===== src/rtl/seq_detector_n.sv =====
// Serial pattern detector: runtime-loadable PAT_W-bit pattern, optional overlap,
// Moore or Mealy match output, qualified input and a saturating match counter.
module seq_detector_n #(
  parameter int PAT_W   = 4,
  parameter int CNT_W   = 8,
  parameter int OVERLAP = 1,
  parameter int MEALY   = 0
) (
  input  logic                           clk,
  input  logic                           reset,
  input  logic                           x,
  input  logic                           x_valid,
  input  logic [PAT_W-1:0]               pattern,
  input  logic                           load_pat,
  input  logic                           clr_count,
  output logic [$clog2(PAT_W+1)-1:0]     fill,
  output logic                           y,
  output logic [CNT_W-1:0]               match_count,
  output logic                           count_sat
);

  localparam int FW = $clog2(PAT_W + 1);
  localparam logic [FW-1:0] FULL = FW'(PAT_W);

  logic [PAT_W-1:0] pat_q, pat_d;
  logic [PAT_W-1:0] hist_q, hist_d;
  logic [FW-1:0]    fill_q, fill_d;
  logic             y_q, y_d;
  logic [CNT_W-1:0] cnt_q, cnt_d;

  logic [PAT_W-1:0] shifted;
  logic [FW-1:0]    next_fill;
  logic             match_acc;

  assign shifted   = {hist_q[PAT_W-2:0], x};
  assign next_fill = (fill_q == FULL) ? FULL : fill_q + 1'b1;
  // A bit presented alongside load_pat is discarded, so it can never complete a match.
  assign match_acc = x_valid & ~load_pat & (next_fill == FULL) & (shifted == pat_q);

  always_comb begin
    pat_d  = pat_q;
    hist_d = hist_q;
    fill_d = fill_q;
    y_d    = 1'b0;
    cnt_d  = cnt_q;
    if (load_pat) begin
      pat_d  = pattern;
      hist_d = '0;
      fill_d = '0;
    end else if (x_valid) begin
      y_d = match_acc;
      if (match_acc && (OVERLAP == 0)) begin
        hist_d = '0;
        fill_d = '0;
      end else begin
        hist_d = shifted;
        fill_d = next_fill;
      end
    end
    if (clr_count) begin
      cnt_d = '0;
    end else if (match_acc && (cnt_q != {CNT_W{1'b1}})) begin
      cnt_d = cnt_q + 1'b1;
    end
  end

  always_ff @(posedge clk) begin
    if (reset) begin
      pat_q  <= '0;
      hist_q <= '0;
      fill_q <= '0;
      y_q    <= 1'b0;
      cnt_q  <= '0;
    end else begin
      pat_q  <= pat_d;
      hist_q <= hist_d;
      fill_q <= fill_d;
      y_q    <= y_d;
      cnt_q  <= cnt_d;
    end
  end

  assign fill        = fill_q;
  assign y           = (MEALY != 0) ? (match_acc & ~reset) : y_q;
  assign match_count = cnt_q;
  assign count_sat   = (cnt_q == {CNT_W{1'b1}});

endmodule


===== config.mk =====
export PLATFORM = asap7
export DESIGN_NAME = seq_detector_n
export DESIGN_NICKNAME = d
export VERILOG_FILES = /design/src/rtl/seq_detector_n.sv
export SDC_FILE = /design/constraint.sdc
export NUM_CORES = 1
export LEC_CHECK = 0
export ABC_AREA = 1
export BUFFER_PORTS_ARGS = -buffer_cell BUFx2_ASAP7_75t_R
export CAP_MARGIN = 20
export CORE_MARGIN = 1
export CORE_UTILIZATION = 60
export CORNER = WC
export CTS_CLUSTER_SIZE = 30
export DETAILED_ROUTE_END_ITERATION = 6
export GPL_TIMING_DRIVEN = 1
export PLACE_DENSITY = 0.84
export SYNTH_ARGS = -nofsm -noshare
export SYNTH_HDL_FRONTEND = slang
export SYNTH_SLANG_ARGS = --single-unit

===== constraint.sdc =====
# times in ps, capacitances in fF
create_clock -name clk -period 710 [get_ports clk]
set_clock_uncertainty 10 [all_clocks]
set_input_delay 35.5 -clock clk [delete_from_list [all_inputs] [get_ports clk]]
set_output_delay 35.5 -clock clk [all_outputs]
set_load 5 [all_outputs]

==> results.cfg, run 1 <==
[power]
p_per_area_nw_per_um2 = 2440
p_leak_nw = 236
ir_drop_mv = 1.56

[worst_setup_path]
rr_endpoint = y$_SDFF_PP0_
reg2reg_depth = 6
r2r_slack_ps = 322
cp-start-kind = flop
cp_max_fo = 8
required_ps = 665
critPathArrivalTime_ps = 433
cp-end-kind = primary output
r2r-start = fill[0]$_SDFFE_PP0P_
critical_path_class = reg -> out

[drt]
routed_wl_um = 266
wl_per_cell_um = 1.41
route.detailed.drc = 0
ant_nets = 0
dr.first_iter.drc_count = 12
dr.pass1.iters = 2
vias = 1108
routed_via_density = 5.89

[clock_tree]
cts_resized = 0
cts_buffers = 3
clock_sink_count = 19
cts_tree = done
hold_buffers = 7
clkLatencyLatePin_ps = 71
root_buffer = BUFx2
clk_pin_slew_worst_paths_ps = 51
htree_levels = 1
cts_setup_buffers = 0
clk_path_buf_depth = 2

[global_route]
track_usage_pct = 6.94
grtUsagem3_pct = 13.7
grtUsagem4_pct = 2.33
grt_pass1_wl_um = 459
grt_overflow = 0
grt_max_degree = 12
use_m2_pct = 14.7
grt-busiest-layer = M2
grt_pass1_vias = 1098

[logic_synthesis]
yosysUniqueCellTypes = 23
ys_warn_count = 1
async_flop_share_pct = 0
avgSynthCellArea_um2 = 0.138
synth_top_area_share_pct = 32.5
synthCells = 123
netlist_area_um2 = 17.0
synth-seq-cells = 19
synth_area_leaders = DFFHQNx1, XOR2x2, NAND3x1
ys_seq_area_share_pct = 32.5
yosysMostFrequentCell = DFFHQNx1
yosysTopAreaCell = DFFHQNx1
synth-main-ff-cell = DFFHQNx1
syn_nets = 133
synthTopCellsByCount = DFFHQNx1, INVx1, OA21x2, XOR2x2

[final_layout]
nets = 161
antennaDiodeCount = 0
final_layout_size_suffix_gt1_share_pct = 52.7
synthToLayoutAreaGrowth_pct = 18.8

[job]
maxCapViolations = 0

[sta]
slew_headroom_pct = 67.4
fin_crit_ps = 478
final-max-slew-violation-count = 0
period_share_pct = 67.4
hold_viol = 0
timing.setup.tns_ps = 0
worst_slew_pin_slew_ps = 104
fmax_ghz = 2.09
fin_ws_ps = 232
rsz0062_at_grt = no
setup_viol = 0

[outcome]
status = finished, final reports clean

[die]
core_area_um2 = 27.1
die_w_um = 7.33
initial_core_util_pct = 62.7
io_pins = 23
rows = 19
fp.dieH_um = 7.33
die-area_um2 = 53.7

[worst_hold_path]
hold_class = in -> reg
min_path_cells = 3
min_to = match_count[7]$_SDFFE_PP0P_
hp-start = clr_count

[placed_design]
place_ws_ps = 316
dp_hpwl_um = 206
io_buffers = 22
place_congestion = 0.473
critical path: stages, from the launching register on:
cell and delay, ps:
DFFHQNx1 117, NOR2x2 50, NAND3x2 38, NOR2x2 33, NAND2x2 30, NOR2x2 37
BUFx2 56
cell type report:
cell class,instances,area [µm²]
clock buffers,4,0.423
fillers,136,6.91
inverters,18,0.962
multi-input cells,80,10.1
flip-flops and latches,19,5.54
well taps,38,1.11
repair buffers,29,2.11
routing by layer:
metal / vias up / routed length (µm) / part of all wire [%]
M1: 446 / - / -
M7: - / 0 / 0
M6: 0 / 0 / 0
M5: 0 / 14 / 5.3
M3: 46 / 132 / 50
M4: 18 / 18 / 6.8
M2: 598 / 100 / 38
cell usage in the layout, fill, tap and decap left out, types with 3 or more instances in the layout:
master	count
NOR2x2	7
OA21x2	12
OAI21x1	8
OA211x2	5
NAND3x1	8
NAND2x2	3
NOR2x1	5
NAND2x1	8
AOI21x1	8
INVx1	13
XOR2x2	9
BUFx2	32
DFFHQNx1	19
sequential cells by signal (all words and copies together), names as in the netlist:
register / cells
y: 1
hist_q: 3
match_count: 8
fill: 3
pat_q: 4
how the worst max path moves through the flow:
stage | from | end | depth (start not counted)
after floorplan | match_count[0]$_SDFFE_PP0P_ | match_count[6]$_SDFFE_PP0P_ | 7
after global placement | match_count[0]$_SDFFE_PP0P_ | count_sat | 6
after detailed placement | match_count[0]$_SDFFE_PP0P_ | count_sat | 6
after CTS | match_count[0]$_SDFFE_PP0P_ | count_sat | 6
after global routing | match_count[0]$_SDFFE_PP0P_ | count_sat | 6
final | match_count[0]$_SDFFE_PP0P_ | count_sat | 6
cell families after synthesis:
| group | synth area share [%] |
|---|---|
| compound gates | 21.6 |
| xor+xnor | 9.42 |
| buf+inv | 8.22 |
| flops | 32.5 |
| simple gates | 28.3 |
per-stage QoR:
step / instances / hold WS, ps / util [%] / power (W) / area (µm²)
finish: 188 / 10.1 / 74.5 / 0.0000494 / 20.2
floorplan: 123 / 42.2 / - / 0.0000328 / 17.0
global placement: 177 / 72.6 / 71.1 / 0.0000338 / 19.3
detailed placement: 177 / 73.5 / 71.1 / 0.0000339 / 19.3
CTS: 188 / 10.5 / 74.5 / 0.0000495 / 20.2
global route: 188 / 8.24 / 74.5 / 0.0000507 / 20.2
power by group:
part / internal [W] / switching (W)
logic: 0.00000356 / 0.00000341
registers: 0.0000255 / 0.000000596
clock network: 0.00000802 / 0.00000814
total: 0.0000370 / 0.0000121
(Power assumes the default switching activity.)
==> run 2: changes to the inputs <==
Settings changed: CORE_UTILIZATION 60 to 50, PLACE_DENSITY 0.84 to 0.74.
Clock period 710 ps to 422 ps, I/O delays scaled along.
==> results.cfg, run 2 (synthesized netlist as in run 1, its figures left out) <==
[outcome]
status = finished, final reports clean

[drt]
vias = 1082
routed_via_density = 5.38
dr.pass1.iters = 2
route.detailed.drc = 0
dr.first_iter.drc_count = 10
ant_nets = 0
routed_wl_um = 265
wl_per_cell_um = 1.32

[power]
p_per_area_nw_per_um2 = 3650
ir_drop_mv = 4.49
p_leak_nw = 248

[final_layout]
final_layout_size_suffix_gt1_share_pct = 55.3
antennaDiodeCount = 0
synthToLayoutAreaGrowth_pct = 22.7
largest_reg_flops = 8
nets = 170
final_cell_mix = BUFx2, DFFHQNx1, INVx1, OA21x2, XOR2x2
final_common_cell = BUFx2

[worst_setup_path]
reg2reg_depth = 6
cp_max_fo = 3
crit_family = simple AND/OR/NAND/NOR gates
required_ps = 391
r2r_slack_ps = 33
cpMostUsedCell = NOR2x2
cp-end-kind = primary output
critical_path_class = reg -> out
cp.depth = 6
crit_path_max_incr_delay_ps = 95
rr_endpoint = y$_SDFF_PP0_
r2r-start = fill[0]$_SDFFE_PP0P_
crit_chain = NOR2x1 > NAND3x2 > NOR2x2 > NAND2x2 > NOR2x2 > BUFx3
worst-path-buf-inv = 1
cpMaxStageDelayCell = DFFHQNx1
critPathArrivalTime_ps = 373
cp-start-kind = flop

[clock_tree]
htree_levels = 1
clock_sink_count = 19
cts_buffers = 3
clkLatencyLatePin_ps = 69
clk_pin_slew_worst_paths_ps = 53
root_buffer = BUFx2
cts_tree = done
clk_path_buf_depth = 2

[die]
core_area_um2 = 32.8
die_w_um = 7.84
io_pins = 23
rows = 21
fp.dieH_um = 7.84
die-area_um2 = 61.4
initial_core_util_pct = 52.0

[sta]
slew_headroom_pct = 66.9
worst_slew_pin_slew_ps = 106
fmax_ghz = 2.48
period_share_pct = 95.7
setup_viol = 0
final-max-slew-violation-count = 0
fin_crit_ps = 404
holdWs_ps = 4.20
hold_viol = 0
timing.setup.tns_ps = 0
rsz0062_at_grt = no

[worst_hold_path]
min_to = hist_q[0]$_SDFFE_PP0P_
hold_class = in -> reg
hp-start = x
min_path_cells = 3

[global_route]
grt_pass1_wl_um = 447
grt_overflow = 0
grt-busiest-layer = M2
track_usage_pct = 5.92
grt_max_degree = 11
grtUsagem4_pct = 3.06
use_m2_pct = 12.4
grtUsagem3_pct = 11.8
grt_pass1_vias = 1105

[placed_design]
place_congestion = 0.473
io_buffers = 22
dp_hpwl_um = 202

[job]
maxCapViolations = 0
==> run 2: changes by cell type in the layout (fill, tap and decap cells not counted), sizes merged <==
cell / before / now
BUF: 33 / 42
==> run 2: worst max path at each step <==
stage | endpoint | from | slack (ps)
floorplan | match_count[6]$_SDFFE_PP0P_ | match_count[0]$_SDFFE_PP0P_ | 63
global placement | count_sat | match_count[0]$_SDFFE_PP0P_ | 51
detailed placement | count_sat | match_count[0]$_SDFFE_PP0P_ | 45
CTS | count_sat | match_count[3]$_SDFFE_PP0P_ | 17
global route | count_sat | match_count[3]$_SDFFE_PP0P_ | 0.3
finish | count_sat | match_count[3]$_SDFFE_PP0P_ | 18
==> run 2: layout make-up <==
cell class | count | area, µm²
Clock buffer | 4 | 0.292
Inverter | 18 | 0.962
Tap cell | 42 | 1.22
Fill cell | 174 | 11.9
Multi-Input combinational cell | 80 | 10.1
Sequential cell | 19 | 5.54
Timing Repair Buffer | 38 | 2.78
==> run 2: stage by stage <==
stage	instance area, µm²	power [W]	utilization, %	cells	worst slack (ps)
2_1_floorplan	17.0	0.0000550	-	123	62.8
3_3_place_gp	19.4	0.0000567	59.3	181	50.8
3_5_place_dp	19.4	0.0000568	59.3	181	44.8
4_1_cts	20.8	0.0000764	63.6	200	17.3
5_1_grt	20.9	0.0000786	63.8	201	0.259
6_report	20.9	0.0000763	63.8	201	18.3
==> run 2: layer usage <==
layer | routed length [µm] | share of wire, % | vias to the layer above
M7 | 0 | 0 | -
M6 | 0 | 0 | 0
M5 | 13 | 4.9 | 0
M4 | 18 | 6.8 | 16
M3 | 130 | 49 | 37
M2 | 104 | 39 | 565
M1 | - | - | 464
==> run 2: repair_timing <==
item,4_1_cts,5_1_grt
setup buffers,7,0
endpoints found under the setup margin,1,0
hold buffers,8,1
resized for setup,1,0
endpoints found under the hold margin,11,3
==> run 2: worst register-to-register path, stage delays in order (launching register included) <==
cell and delay, ps:
DFFHQNx1 111, NOR2x2 36, XOR2x2 62, NAND2x2 19
NOR2x2 56, AND3x1 55, BUFx2 27
==> run 2: report_power, final <==
| group | internal (W) | total, W | switching, W |
|---|---|---|---|
| sequential | 0.0000429 | 0.0000439 | 0.00000103 |
| combinational | 0.00000617 | 0.0000121 | 0.00000569 |
| clock | 0.00000752 | 0.0000203 | 0.0000128 |
==> run 3: changes to the inputs <==
Settings changed: BUFFER_PORTS_ARGS -buffer_cell BUFx2_ASAP7_75t_R to not set, CORE_UTILIZATION 50 to 62, DONT_BUFFER_PORTS set to 1, PLACE_DENSITY 0.74 to 0.78.
Clock period 422 ps to 477 ps, I/O delays scaled along.
==> results.cfg, run 3 (synthesized netlist as in run 1, its figures left out) <==
[outcome]
status = finished, final reports clean

[drt]
wl_per_cell_um = 1.53
vias = 1072
m2Wirelength_um = 102
routed_via_density = 6.06
route.m3.wl_um = 134
route.detailed.drc = 0
routed_wl_um = 270
ant_nets = 0
wl_m4_um = 22
dr.first_iter.drc_count = 11
dr.pass1.iters = 2

[power]
p_int_w = 0.0000552
ir_drop_mv = 2.61
swShare_pct = 24.5
p_per_area_nw_per_um2 = 3770
clkPwrFrac_pct = 32.6
p_sw_w = 0.0000180
p_total_w = 0.0000734
p_leak_nw = 214
p_comb_share_pct = 14.4
pwr-share-seq_pct = 53.0

[clock_tree]
cts_setup_buffers = 0
htree_levels = 1
root_buffer = BUFx2
cts_tree = done
cts_resized = 0
cts_buffers = 3
clkLatencyLatePin_ps = 70
clk_path_buf_depth = 2
clock_sink_count = 19
clk_pin_slew_worst_paths_ps = 52

[final_layout]
antennaDiodeCount = 0
multi_input_area_um2 = 10.1
final_layout_size_suffix_gt1_share_pct = 48.9
final_area_um2 = 19.4
final_common_cell = BUFx2
synthToLayoutAreaGrowth_pct = 14.1
nets = 150
fill_cells = 139
seq_area_um2 = 5.54
final_cell_mix = BUFx2, DFFHQNx1, INVx1, OA21x2, XOR2x2
largest_reg_flops = 8

[sta]
period_share_pct = 89.6
timing.setup.tns_ps = 0
fin_ws_ps = 49.5
fmax_ghz = 2.34
setup_viol = 0
fin_crit_ps = 427
slew_headroom_pct = 58.0
rsz0062_at_grt = no
worst_slew_pin_slew_ps = 135
hold_viol = 0
final-max-slew-violation-count = 0

[global_route]
grt_max_degree = 12
grt_pass1_wl_um = 454
track_usage_pct = 6.92
grt_pass1_vias = 1043
grt_overflow = 0

[worst_setup_path]
crit_chain = NOR2x2 > NAND3x2 > NOR2x2 > NAND2x2 > NOR2x2
critPathArrivalTime_ps = 394
cp-end-kind = primary output
cpMostUsedCell = NOR2x2
required_ps = 443
crit_path_max_incr_delay_ps = 116
cpMaxStageDelayCell = DFFHQNx1
crit_family = simple AND/OR/NAND/NOR gates
cp_max_fo = 8
critical_path_class = reg -> out
cp-start-kind = flop
worst-path-buf-inv = 0

[die]
die-area_um2 = 52.4
rows = 19
core_area_um2 = 26.6
initial_core_util_pct = 64.0
fp.dieH_um = 7.24
io_pins = 23
die_w_um = 7.24

[placed_design]
place_congestion = 0.481
io_buffers = 0
place_area_um2 = 17.7
place_ws_ps = 93.7
dp_hpwl_um = 200

[worst_hold_path]
hold_class = in -> reg

[job]
maxCapViolations = 0
==> run 3: changes by cell type in the layout (fill, tap and decap cells not counted) <==
cell and delta:
BUFx10 +1, BUFx3 -1, BUFx2 -20
==> run 3: final timing paths <==
path / startpoint / endpoint / slack [ps] / cells past startpoint
max: match_count[0]$_SDFFE_PP0P_ / count_sat / 50 / 5
min: clr_count / match_count[0]$_SDFFE_PP0P_ / 1 / 3
max reg2reg: fill[0]$_SDFFE_PP0P_ / match_count[6]$_SDFFE_PP0P_ / 91 / 7
min reg2reg: match_count[7]$_SDFFE_PP0P_ / match_count[7]$_SDFFE_PP0P_ / 86 / 1
==> run 3: cell type report <==
type                    instances  share of cell area [%]
well taps                      38                    5.70
clock buffers                   4                    2.18
multi-input cells              80                    51.9
repair buffers                 18                    6.75
flip-flops and latches         19                    28.5
inverters                      18                    4.95
==> run 3: timing repair <==
item | CTS | global route
endpoints found under the hold margin | 19 | 0
setup endpoints to repair | 0 | 0
hold buffers | 18 | 0
==> run 3: stage by stage <==
step                      instances  util (%)  hold slack (ps)
final                           177      73.1            0.952
after global placement          155      66.6             31.6
after floorplan                 123         -             30.6
after detailed placement        155      66.6             31.6
after CTS                       177      73.1             1.32
after global routing            177      73.1            0.374
==> run 3: power by group through the flow <==
stage,Sequential [W],Combinational (W),Clock [W]
after floorplan,0.0000404,0.00000836,0
after global placement,0.0000404,0.00000807,0
after detailed placement,0.0000405,0.00000820,0
after CTS,0.0000389,0.0000105,0.0000240
after global routing,0.0000390,0.0000110,0.0000249
final,0.0000389,0.0000106,0.0000239
==> run 3: metal layers <==
metal  track usage (%)  share of wire (%)  vias to the layer above
M1                   -                  -                      424
M2                14.6                 38                      582
M4                3.17                8.1                       17
M7                   0                  0                        -
M6                   0                  0                        0
M5                2.16                4.1                        0
M3                14.0                 50                       49
==> run 3: tightest hold or removal path, cell delays in order <==
cell and delay (ps):
BUFx2 19, OR2x2 45, AOI21x1 19
